--- src/rtl/filtered_edge_counter.sv ---
// Multi-channel input debouncer: each channel accepts a level change only after
// FILT_LEN consecutive differing samples, pulses q on selected edges and counts them.
module filtered_edge_counter #(
    parameter int unsigned N_CH      = 4,
    parameter int unsigned FILT_LEN  = 5,
    parameter int unsigned CNT_W     = 8,
    parameter int unsigned EDGE_MODE = 0,
    parameter int unsigned SATURATE  = 0
) (
    input  logic                    clk,
    input  logic                    reset,
    input  logic                    en,
    input  logic [N_CH-1:0]         clr,
    input  logic [N_CH-1:0]         d,
    output logic [N_CH-1:0]         level,
    output logic [N_CH-1:0]         q,
    output logic [N_CH*CNT_W-1:0]   pulse_count,
    output logic [N_CH-1:0]         ovf
);

    localparam int unsigned         STAB_W    = $clog2(FILT_LEN) + 32'd1;
    localparam logic [STAB_W-1:0]   STAB_LAST = STAB_W'(FILT_LEN - 32'd1);
    localparam logic [CNT_W-1:0]    CNT_MAX   = {CNT_W{1'b1}};

    logic [N_CH-1:0]   flt_q, flt_d;
    logic [N_CH-1:0]   q_q, q_d;
    logic [N_CH-1:0]   ovf_q, ovf_d;
    logic [N_CH-1:0]   commit_s;
    logic [STAB_W-1:0] stab_q [N_CH];
    logic [STAB_W-1:0] stab_d [N_CH];
    logic [CNT_W-1:0]  cnt_q  [N_CH];
    logic [CNT_W-1:0]  cnt_d  [N_CH];

    // new_lvl is the freshly committed level; 0 means a falling transition
    function automatic logic edge_match(input logic new_lvl);
        logic m;
        case (EDGE_MODE)
            32'd0:   m = ~new_lvl;
            32'd1:   m = new_lvl;
            32'd2:   m = 1'b1;
            default: m = 1'b0;
        endcase
        return m;
    endfunction

    // Stability filter and edge pulse generation
    always_comb begin
        flt_d    = flt_q;
        q_d      = {N_CH{1'b0}};
        commit_s = {N_CH{1'b0}};
        for (int unsigned i = 32'd0; i < N_CH; i++) begin
            stab_d[i] = stab_q[i];
            if (en) begin
                if (d[i] == flt_q[i]) begin
                    stab_d[i] = {STAB_W{1'b0}};
                end else if (stab_q[i] == STAB_LAST) begin
                    flt_d[i]    = d[i];
                    stab_d[i]   = {STAB_W{1'b0}};
                    commit_s[i] = 1'b1;
                end else begin
                    stab_d[i] = stab_q[i] + STAB_W'(1);
                end
            end else begin
                stab_d[i] = stab_q[i];
            end
            q_d[i] = commit_s[i] & edge_match(d[i]);
        end
    end

    // Pulse counters; clear wins over a coincident increment
    always_comb begin
        ovf_d = ovf_q;
        for (int unsigned i = 32'd0; i < N_CH; i++) begin
            cnt_d[i] = cnt_q[i];
            if (clr[i]) begin
                cnt_d[i] = {CNT_W{1'b0}};
                ovf_d[i] = 1'b0;
            end else if (q_d[i]) begin
                if (cnt_q[i] == CNT_MAX) begin
                    ovf_d[i] = 1'b1;
                    cnt_d[i] = (SATURATE != 32'd0) ? CNT_MAX : {CNT_W{1'b0}};
                end else begin
                    cnt_d[i] = cnt_q[i] + CNT_W'(1);
                end
            end else begin
                cnt_d[i] = cnt_q[i];
            end
        end
    end

    // State registers with synchronous reset
    always_ff @(posedge clk) begin
        if (reset) begin
            flt_q <= {N_CH{1'b0}};
            q_q   <= {N_CH{1'b0}};
            ovf_q <= {N_CH{1'b0}};
            for (int unsigned i = 32'd0; i < N_CH; i++) begin
                stab_q[i] <= {STAB_W{1'b0}};
                cnt_q[i]  <= {CNT_W{1'b0}};
            end
        end else begin
            flt_q <= flt_d;
            q_q   <= q_d;
            ovf_q <= ovf_d;
            for (int unsigned i = 32'd0; i < N_CH; i++) begin
                stab_q[i] <= stab_d[i];
                cnt_q[i]  <= cnt_d[i];
            end
        end
    end

    // Flatten counters onto the output bus
    always_comb begin
        pulse_count = {(N_CH*CNT_W){1'b0}};
        for (int unsigned i = 32'd0; i < N_CH; i++) begin
            pulse_count[i*CNT_W +: CNT_W] = cnt_q[i];
        end
    end

    assign level = flt_q;
    assign q     = q_q;
    assign ovf   = ovf_q;

endmodule

--- config.mk ---
export PLATFORM = asap7
export DESIGN_NAME = filtered_edge_counter
export DESIGN_NICKNAME = d
export VERILOG_FILES = /design/src/rtl/filtered_edge_counter.sv
export SDC_FILE = /design/constraint.sdc
export NUM_CORES = 1
export LEC_CHECK = 0
export ABC_AREA = 0
export BUFFER_PORTS_ARGS = -buffer_cell BUFx2_ASAP7_75t_R
export CAP_MARGIN = 20
export CORE_AREA = 1 1 10.9 12
export CORNER = TC
export CTS_BUF_LIST = BUFx8_ASAP7_75t_R
export CTS_CLUSTER_SIZE = 28
export DETAILED_ROUTE_END_ITERATION = 16
export DIE_AREA = 0 0 11.9 13
export SLEW_MARGIN = 25
export SYNTH_ARGS = -nofsm -noshare
export SYNTH_HDL_FRONTEND = slang
export SYNTH_SLANG_ARGS = --single-unit
--- constraint.sdc ---
# times in ps, capacitances in fF
create_clock -name clk -period 345 [get_ports clk]
set_input_delay 17.25 -clock clk [delete_from_list [all_inputs] [get_ports clk]]
set_output_delay 17.25 -clock clk [all_outputs]
set_load 5 [all_outputs]
## Word-level counts from Yosys, hierarchy flattened

Memory sizes are Yosys's and may differ from the RTL's.
Cells that the tools add are included.

- $add $sub $neg: 8
- Eq/ne operators: 12
- Muxes and demuxes: 47
- Bitwise logic cells: 20
- Reduce and logical (&&, ||, !) cells: 12

Operators with widths:

| cell | number |
|---|---|
| 2-to-1 mux 8 bit | 16 |
| 2-to-1 mux 4 bit | 16 |
| adder 8 x 1 -> 8 bit (second input constant) | 4 |
| equality test 8 bit (second input constant) | 4 |
| adder 4 x 1 -> 4 bit (second input constant) | 4 |
| equality test 4 x 3 -> 1 bit (second input constant) | 4 |
| 2-to-1 mux 1 bit | 15 |
| AND reduction 3 bit | 4 |
| inverter 1 bit | 8 |
| OR 1 bit | 8 |
| AND reduction 2 bit | 4 |
| OR reduction 2 bit | 4 |
| bitwise AND 1 bit | 4 |
| equality test 1 bit | 4 |

- Bits in registers: 12
- RAM bits: 48
- Input bits: 11
- Logic and storage cells: 110
- Memories kept: 2

Memory list:

| memory | depth | bits a word | rd ports | clocked after memory_dff | wr ports | RTL line | text |
|---|---|---|---|---|---|---|---|
| cnt_q | 4 | 8 | 4 | 0 | 4 | 31 | `logic [CNT_W-1:0] cnt_q [N_CH];` |
| stab_q | 4 | 4 | 4 | 0 | 4 | 29 | `logic [STAB_W-1:0] stab_q [N_CH];` |

## Longest topological paths before layout

Gate-level depths: netlist of run 1.

- Depth in word-level cells: 8
- Depth in mapped cells: 6
- Mapped depth without buffers: 4

## Worst setup path after synthesis of run 1

Ideal clock, no wire load.

- Path type: register to register
- From: memory cnt_q[1][1]
- To: register ovf_q[1], in the netlist ovf[1]
- Setup time: 20.7 ps
- Arrival time: 229.6 ps
- Data required time: 324.3 ps
- Slack: 94.7 ps
- Stages on the path, launching flop included: 6
- Buffers on the path: 1
- Cells stage by stage: DFFHQNx1 > OR3x1 > OR5x1 > BUFx3 > OR5x1 > AOI21x1

RTL lines:

| element | RTL line | text |
|---|---|---|
| start, declared | 31 |  |
| end signal, assigned | 96 | `ovf_q <= {N_CH{1'b0}};` |
| end signal, assigned | 104 | `ovf_q <= ovf_d;` |
| end, declared | 27 | `logic [N_CH-1:0] ovf_q, ovf_d;` |

## Worst setup path after layout of run 1

- From: register flt_q[3], in the netlist level[3]
- To: register ovf_q[3], in the netlist ovf[3]

- Longest elaborated chain between the ends: 5

RTL lines:

| element | RTL line | text |
|---|---|---|
| start, declared | 25 | `logic [N_CH-1:0] flt_q, flt_d;` |
| start signal, assigned | 94 | `flt_q <= {N_CH{1'b0}};` |
| start signal, assigned | 102 | `flt_q <= flt_d;` |
| equality test 1 bit | 54 | `if (d[i] == flt_q[i]) begin` |
| 2-to-1 mux 1 bit | 54 |  |
| 2-to-1 mux 1 bit | 53 | `if (en) begin` |
| bitwise AND 1 bit | 66 | `q_d[i] = commit_s[i] & edge_match(d[i]);` |
| AND reduction 2 bit (no line) | -- |  |

Every way passes these cells.
A chain may end at the register's enable or synchronous reset.

==> metrics.md, run 1 <==
| Metric | Value |
|---|---|
| Top Ports | `55` |
| Final core occ | `0.4658` |
| HPWL Detailed | `517.9 um` |
| Mean Syn Cell Area | `0.1309 um^2` |
| Crit share post-route | `0.7507` |
| Vias in the first global route | `2652` |
| DR vias | `2792` |
| CP Capture Type | `flip-flop` |
| Synth-to-layout area growth | `19.19%` |
| Unrepaired setup endpoints after global routing | `no` |
| Total die area | `154.7 um^2` |
| Fin Setup TNS | `0 ps` |
| Post-layout instance area | `49.44 um^2` |
| M4 wire len | `45 um` |
| Int Pwr | `0.0003315 W` |
| Die W | `11.90 um` |
| Period minus WS final | `259.0 ps` |
| Die span in y | `13 um` |
| Share of flip-flops with an asynchronous set or reset | `0` |
| Synth cell types | `25` |
| Crit Path Category | `reg -> reg` |
| Sequential cell area fraction in the yosys report | `0.4218` |
| Via-to-Cell Ratio | `6.056` |
| Most frequent cell after synthesis | `DFFHQNx1` |
| Slowest cell on the critical path | `OR4x1` |
| Worst EP arrival | `295 ps` |
| Worst setup margin | `86.00 ps` |
| DR top layer | `M5` |
| Switching share of power | `0.2176` |
| Fmax | `3861 MHz` |
| Post-synthesis xor/xnor area fraction | `0.07346` |
| Resize count post-CTS | `0` |
| Power share of the sequential group | `0.502` |
| N_diodes | `0` |
| Sw power | `0.00009218 W` |
| Global-route wire length before repair | `1133 um` |
| Yosys top cell area share | `0.4218` |
| Pwr per Cell Area | `8571 nW/um^2` |
| Worst-Skew Late Latency | `52 ps` |
| Critical path, cell by cell | `OR2x2, OR4x1, OR5x1, AOI211x1` |
| FF+latch count, synth | `60` |
| H-tree Lvls | `3` |
| Post-Synthesis Cells | `317` |
| CTS max path bufs | `2` |
| Dpl ws | `82.85 ps` |
| Synth Net Count | `328` |
| Routed WL | `684 um` |
| Buffers on Ports | `54` |
| Final setup fails | `0` |
| Complex-gate fraction of the synthesized area | `0.1459` |
| Starting DRT DRC Count | `80` |
| Critical Path RT | `381 ps` |
| Synthesized-area fraction occupied by adder cells | `0` |
| CTS tree | `done` |
| Clock transition at path regs | `14 ps` |
| Hold Path Class | `in -> reg` |
| Fin. Hold Viols | `0` |
| Largest net degree at the start of global routing | `14` |
| Syn. warnings | `1` |
| Core Rows | `40` |
| Initial Util | `0.3908` |
| Nets | `387` |
| Slew Limit Fails | `0` |
| Area leader, netlist | `DFFHQNx1` |
| Antenna Nets Post-Route | `0` |
| Most used DFF post-synth | `DFFHQNx1` |
| DRC Markers | `0` |
| Clock Power Share | `0.447` |
| CP max stage delay | `69 ps` |
| Mapped cell area | `41.48 um^2` |
| Rel. slew slack | `0.6537` |
| Synth area leaders | `DFFHQNx1 (42%), OAI21x1 (7.6%), XNOR2x2 (6.6%)` |
| Hold Buf Count CTS | `6` |
| Synth cell count leaders | `DFFHQNx1 (60), INVx1 (52), AND3x1 (29), OAI21x1 (27), OR3x1 (26)` |
| DR WL/cell | `1.484 um` |
| Largest family of logic cells by synthesized area | `simple AND/OR/NAND/NOR gates` |
| DRT Pass-1 Iters | `3` |
| Area fraction in and, or, nand and nor cells after synthesis | `0.2805` |
| Clock Sinks | `60` |
| DRT M2 WL | `274 um` |
| M3 WL | `314 um` |
| Post-CTS Setup Bufs | `0` |
| Tot GR Track Use | `0.05667` |
| Clk_skew | `2.722 ps` |
| Max-cap check violation count | `0` |
| Root Driver | `BUFx8` |
| P_leak | `45.26 nW` |
| Startpoint Class | `flip-flop` |
| Gr ovfl total | `0` |
| Gp weighted congestion | `0.5061` |
| Tightest Pin Transition | `110.8 ps` |
| DP Area | `46.77 um^2` |
| Combinational share of power | `0.051` |
| Core box area | `106.1 um^2` |
| Status | `completed` |
| Power Total | `0.0004237 W` |
| Crit Path Max Fanout | `9` |
| Total CTS buffers | `9` |
| Fraction of layout cells with a size suffix above 1 | `0.3438` |
| Peak VDD IR | `3.006 mV` |
power groups by stage:
stage	clock network, W	registers, W	logic [W]
after CTS	0.000193	0.000213	0.0000218
after floorplan	0	0.000219	0.0000167
after global routing	0.000200	0.000213	0.0000229
after global placement	0	0.000219	0.0000206
after detailed placement	0	0.000219	0.0000206
final	0.000189	0.000213	0.0000216
layer usage:
layer,GRT usage,up-vias
M4,0.01642,44
M1,-,1191
M2,0.1207,1432
M6,0,0
M3,0.1034,125
M7,0,-
M5,0.04066,0
state kept, by name, indices dropped and copies added (netlist names):
| signal | flops |
|---|---|
| cnt_q | 32 |
| level | 4 |
| ovf | 4 |
| q | 4 |
| stab_q | 16 |
final cells by class:
class	count	area (um^2)
Clock buffer	11	1.925
Clock inverter	5	0.3062
Fill cell	561	56.70
Inverter	52	2.274
Multi-Input combinational cell	193	20.73
Sequential cell	60	17.50
Tap cell	80	2.333
Timing Repair Buffer	60	4.374
critical path, delay by kind of cell, from the launching register on:
| kind | cells | cell delay [ps] |
|---|---|---|
| AOI/OAI and AO/OA | 1 | 16 |
| DFF | 1 | 64 |
| and+or+nand+nor | 3 | 161 |
worst paths after layout:
check | depth (start not counted) | startpoint | end | slack [ps]
min | 2 | d[3] | level[3] | 3
max reg2reg | 4 | level[3] | ovf[3] | 86
min reg2reg | 1 | ovf[1] | ovf[1] | 54
max | 4 | level[3] | ovf[3] | 86
logic make-up after synthesis:
kind of cell,after synthesis
and+or+nand+nor,122
buffers and inverters,64
DFF,60
AOI/OAI and AO/OA,52
xor gates and xnor gates,19
cells in the final DEF (no fill, tap or decap), types with 10 or more instances in the layout:
cell type,n
OR2x2,13
AND3x1,29
DFFHQNx1,60
XNOR2x2,17
INVx1,52
OR5x1,11
OR4x1,10
BUFx2,60
OR3x1,26
BUFx8,11
OAI21x1,27
per-stage QoR:
stage	hold slack, ps	instances
after CTS	0.8703	461
after detailed placement	33.38	439
after floorplan	13.72	317
after global routing	0.6785	461
final	2.517	461
after global placement	33.73	439
Note: power is estimated with default switching activity, not from simulation.
==> run 2: changes to the inputs <==
Clock period 345 ps to 230 ps, I/O delays scaled along.
==> metrics.md, run 2 (synthesis gave the netlist of run 1 again) <==
| Metric | Value |
|---|---|
| Gp weighted congestion | `0.5145` |
| Rel. slew slack | `0.7900` |
| Tightest Pin Transition | `67.19 ps` |
| Clock transition at path regs | `14 ps` |
| Placed cell count | `492` |
| Core box area | `106.1 um^2` |
| Max-cap check violation count | `0` |
| RR Endpoint | `cnt_q[0][6]` |
| Buffers on Ports | `54` |
| Routed WL | `726 um` |
| Top Ports | `55` |
| Commonest non-fill, non-tap cell in the layout | `BUFx2` |
| Worst EP arrival | `279 ps` |
| Period minus WS final | `229.6 ps` |
| Hold Path Class | `in -> reg` |
| Vias in the first global route | `3063` |
| Gr ovfl total | `0` |
| Worst reg2reg path depth | `5` |
| Slew Limit Fails | `0` |
| Via-to-Cell Ratio | `5.887` |
| Finished Layout Cells | `523` |
| HPWL Detailed | `577.2 um` |
| DR WL/cell | `1.388 um` |
| Starting DRT DRC Count | `50` |
| DR vias | `3079` |
| Critical Path RT | `279 ps` |
| Fmax | `4356 MHz` |
| Status | `completed` |
| Crit share post-route | `0.9982` |
| CP Capture Type | `flip-flop` |
| P_leak | `57.33 nW` |
| Reg-to-reg startpoint | `cnt_q[0][4]` |
| CTS max path bufs | `2` |
| Initial Util | `0.3908` |
| Fin. Hold Viols | `0` |
| Nets | `449` |
| Largest register FFs | `32` |
| Die W | `11.90 um` |
| Fin Setup TNS | `0 ps` |
| Clk_skew | `2.562 ps` |
| DRC Markers | `0` |
| Root Driver | `BUFx8` |
| DRT M2 WL | `284 um` |
| Core Rows | `40` |
| Total CTS buffers | `9` |
| Largest net degree at the start of global routing | `11` |
| Number of fillers in the final layout | `596` |
| Global-route wire length before repair | `1249 um` |
| Hold path startpoint | `clr[0]` |
| Die span in y | `13 um` |
| Peak VDD IR | `3.782 mV` |
| H-tree Lvls | `3` |
| Synth-to-layout area growth | `32.55%` |
| CTS tree | `done` |
| Top flop regs | `cnt_q: 32 flops, stab_q: 16 flops` |
| Worst R2R Setup Slack | `0.4 ps` |
| Worst-Skew Late Latency | `52 ps` |
| Register with the most flip-flops | `cnt_q` |
| Pwr per Cell Area | `11480 nW/um^2` |
| Clock Sinks | `60` |
| Tot GR Track Use | `0.06175` |
| Final setup fails | `0` |
| Crit Path Category | `reg -> reg` |
| Startpoint Class | `flip-flop` |
| M3 WL | `357 um` |
| N_diodes | `0` |
| Worst hold stages | `4` |
| DRT Pass-1 Iters | `2` |
| Crit Path Max Fanout | `3` |
| M4 wire len | `45 um` |
| Commonest cells after routing, fill and taps aside | `BUFx2 (65), DFFHQNx1 (60), INVx1 (53)` |
| Fraction of layout cells with a size suffix above 1 | `0.4357` |
| Unrepaired setup endpoints after global routing | `yes` |
| Worst hold path endpoint | `ovf[0]` |
| Antenna Nets Post-Route | `0` |
| Total die area | `154.7 um^2` |
## run 2: area by class of cell
class                      count  area [um^2]  area share
clock buffer                  10        1.750     0.03182
inverter                      52        2.274     0.04137
timing repair buffer         122        10.02      0.1822
tap                           80        2.333     0.04243
clock inverter                 6       0.3645    0.006630
multi-input combinational    193        20.75      0.3774
sequential                    60        17.50      0.3182
## run 2: worst max-delay path by stage
stage                      from     endpoint  slack (ps)
floorplan           cnt_q[0][3]       ovf[0]         -16
global placement    cnt_q[0][4]       ovf[0]          -4
detailed placement  cnt_q[0][3]       ovf[0]          -5
CTS                 cnt_q[0][3]  cnt_q[0][6]          -2
global route        cnt_q[0][3]  cnt_q[0][6]          -8
finish              cnt_q[0][4]  cnt_q[0][6]         0.4
## run 2: what timing repair did
| item | CTS | global route |
|---|---|---|
| pin swaps | 1 | 9 |
| endpoints found under the hold margin | 12 | 0 |
| resized for setup | 0 | 3 |
| hold buffers | 11 | 0 |
| endpoints found under the setup margin | 1 | 11 |
| setup buffers | 1 | 3 |
## run 2: critical path, cell delays in order (launching register included)
cell,delay (ps)
DFFHQNx1,52
OR5x1,48
OR5x1,56
BUFx3,26
OR3x1,29
AND3x1,16
## run 2: where the power goes
group | internal (W) | switching [W] | total (W)
clock network | 0.000154 | 0.000117 | 0.000271
registers | 0.000315 | 0.00000219 | 0.000317
logic | 0.0000219 | 0.0000213 | 0.0000433
## run 2: through the flow
step | hold WS, ps | utilization | power (W) | setup slack, ps | area, um^2
after floorplan | 7.967 | - | 0.0003531 | -15.97 | 41.57
after global placement | 27.66 | 0.4865 | 0.0003660 | -4.437 | 51.64
after detailed placement | 27.70 | 0.4865 | 0.0003664 | -5.195 | 51.64
after CTS | 1.989 | 0.5148 | 0.0006353 | -1.611 | 54.65
after global routing | 2.391 | 0.5180 | 0.0006475 | -8.011 | 54.98
final | 3.129 | 0.5180 | 0.0006312 | 0.4198 | 54.98
## run 2: layer usage
layer / vias to the layer above / global-route usage / part of all wire
M3: 106 / 0.1246 / 0.49
M4: 45 / 0.01934 / 0.062
M7: - / 0 / 0
M1: 1315 / - / -
M6: 0 / 0 / 0
M2: 1613 / 0.1259 / 0.39
M5: 0 / 0.03280 / 0.052
==> run 3: changes to the inputs <==
Settings changed: CORE_AREA 1 1 10.9 12 to 1 1 9.8 10.9, DIE_AREA 0 0 11.9 13 to 0 0 10.8 11.9, PLACE_DENSITY set to 0.75.
==> metrics.md, run 3 (synthesis gave the netlist of run 1 again) <==
| Metric | Value |
|---|---|
| Most used cell along the critical path | `OR5x1` |
| DRT Pass-1 Iters | `4` |
| Peak VDD IR | `3.810 mV` |
| Largest register FFs | `32` |
| Power Total | `0.0006291 W` |
| Buffers on Ports | `54` |
| CTS tree | `done` |
| Critical Path RT | `269 ps` |
| Finished Layout Cells | `509` |
| Fin. Hold Viols | `0` |
| Worst EP arrival | `268 ps` |
| Critical path, cell by cell | `OR5x1, OR5x1, BUFx3, OAI21x1, AND3x1` |
| Slowest cell on the critical path | `OR5x1` |
| Die span in y | `11.90 um` |
| Startpoint Class | `flip-flop` |
| Total CTS buffers | `9` |
| Pwr per Cell Area | `11650 nW/um^2` |
| Final setup fails | `0` |
| Fraction of layout cells with a size suffix above 1 | `0.4279` |
| Die W | `10.80 um` |
| N_diodes | `0` |
| Via-to-Cell Ratio | `6.153` |
| Number of fillers in the final layout | `468` |
| Worst-Skew Late Latency | `52 ps` |
| DR vias | `3132` |
| Total die area | `128.5 um^2` |
| P_leak | `55.67 nW` |
| Synth-to-layout area growth | `30.16%` |
| Routed WL | `729 um` |
| Largest net degree at the start of global routing | `12` |
| Rel. slew slack | `0.7287` |
| CP Capture Type | `flip-flop` |
| M3 WL | `358 um` |
| M4 wire len | `58 um` |
| Register Area | `17.50 um^2` |
| Vias in the first global route | `3024` |
| DRC Markers | `0` |
| Commonest non-fill, non-tap cell in the layout | `BUFx2` |
| DR WL/cell | `1.432 um` |
| Gp weighted congestion | `0.5039` |
| HPWL Detailed | `557.7 um` |
| Register with the most flip-flops | `cnt_q` |
| Fin Setup TNS | `0 ps` |
| Starting DRT DRC Count | `63` |
| Gr ovfl total | `0` |
| Fmax | `4382 MHz` |
| Crit Path Category | `reg -> reg` |
| Crit Path Max Fanout | `3` |
| DRT M2 WL | `269 um` |
| Post-layout instance area | `53.99 um^2` |
| Max-cap check violation count | `0` |
| Area of the multi-input gates | `20.75 um^2` |
| Antenna Nets Post-Route | `0` |
| Worst setup margin | `1.801 ps` |
| Status | `completed` |
| Clock transition at path regs | `14 ps` |
| DP Area | `50.45 um^2` |
| CTS max path bufs | `2` |
| Top Ports | `55` |
| Unrepaired setup endpoints after global routing | `yes` |
| Tot GR Track Use | `0.07402` |
| Tightest Pin Transition | `86.80 ps` |
| Core Rows | `36` |
| CP max stage delay | `54 ps` |
| Dpl ws | `-10.53 ps` |
| Slew Limit Fails | `0` |
| DR top layer | `M5` |
| Placed cell count | `475` |
| Clk_skew | `2.341 ps` |
| Clock Sinks | `60` |
| Initial Util | `0.4878` |
| Hold Path Class | `in -> reg` |
| H-tree Lvls | `3` |
| Commonest cells after routing, fill and taps aside | `BUFx2 (65), DFFHQNx1 (60), INVx1 (53)` |
| Worst hold stages | `4` |
| Root Driver | `BUFx8` |
| Crit share post-route | `0.9922` |
| Global-route wire length before repair | `1222 um` |
| Nets | `443` |
| Top flop regs | `cnt_q: 32 flops, stab_q: 16 flops` |
| Worst reg2reg path depth | `5` |
| Core box area | `85.03 um^2` |
| Period minus WS final | `228.2 ps` |
==> run 3: changes by cell type in the layout (fill, tap and decap cells not counted) <==
cell    change
BUFx6f      -4
BUFx3       -2
==> run 3: through the flow <==
| step | hold WS (ps) | utilization |
|---|---|---|
| floorplan | 7.967 | - |
| global placement | 27.51 | 0.5933 |
| detailed placement | 27.81 | 0.5933 |
| CTS | 2.173 | 0.6296 |
| global route | 2.944 | 0.6349 |
| finish | 3.590 | 0.6349 |
==> run 3: critical path: cells and delay by family, from the launching register on <==
kind / cells / cell delay (ps)
buffers and inverters: 1 / 24
AOI/OAI and AO/OA: 1 / 11
DFF: 1 / 53
and+or+nand+nor: 3 / 127
==> run 3: layer usage <==
layer / up-vias / global-route usage
M7: - / 0
M6: 0 / 0
M5: 0 / 0.04178
M4: 41 / 0.02299
M3: 147 / 0.1534
M2: 1641 / 0.1439
M1: 1303 / -
==> run 3: power by group <==
| group | leakage (nW) | total [W] | switching, W | internal, W |
|---|---|---|---|---|
| logic | 39.8 | 0.0000416 | 0.0000208 | 0.0000207 |
| clock network | 2.72 | 0.000270 | 0.000116 | 0.000154 |
| registers | 13.2 | 0.000317 | 0.00000229 | 0.000315 |
==> run 3: layout make-up <==
class | instances | area share
Clock inverter | 6 | 0.006751
Tap cell | 72 | 0.03889
Multi-Input combinational cell | 193 | 0.3843
Sequential cell | 60 | 0.3241
Clock buffer | 10 | 0.03241
Timing Repair Buffer | 116 | 0.1715
Inverter | 52 | 0.04213
==> run 3: worst paths after layout <==
| check | from | slack [ps] | endpoint |
|---|---|---|---|
| min reg2reg | ovf[1] | 54 | ovf[1] |
| max | cnt_q[0][1] | 2 | cnt_q[0][6] |
| max reg2reg | cnt_q[0][1] | 2 | cnt_q[0][6] |
| min | clr[0] | 4 | ovf[0] |
==> run 3: what timing repair did <==
item / 4_1_cts / 5_1_grt
setup endpoints to repair: 1 / 10
endpoints found under the hold margin: 13 / 0
hold buffers: 11 / 0
gates resized for setup: 0 / 1
pin swaps: 3 / 10
setup buffers: 2 / 5
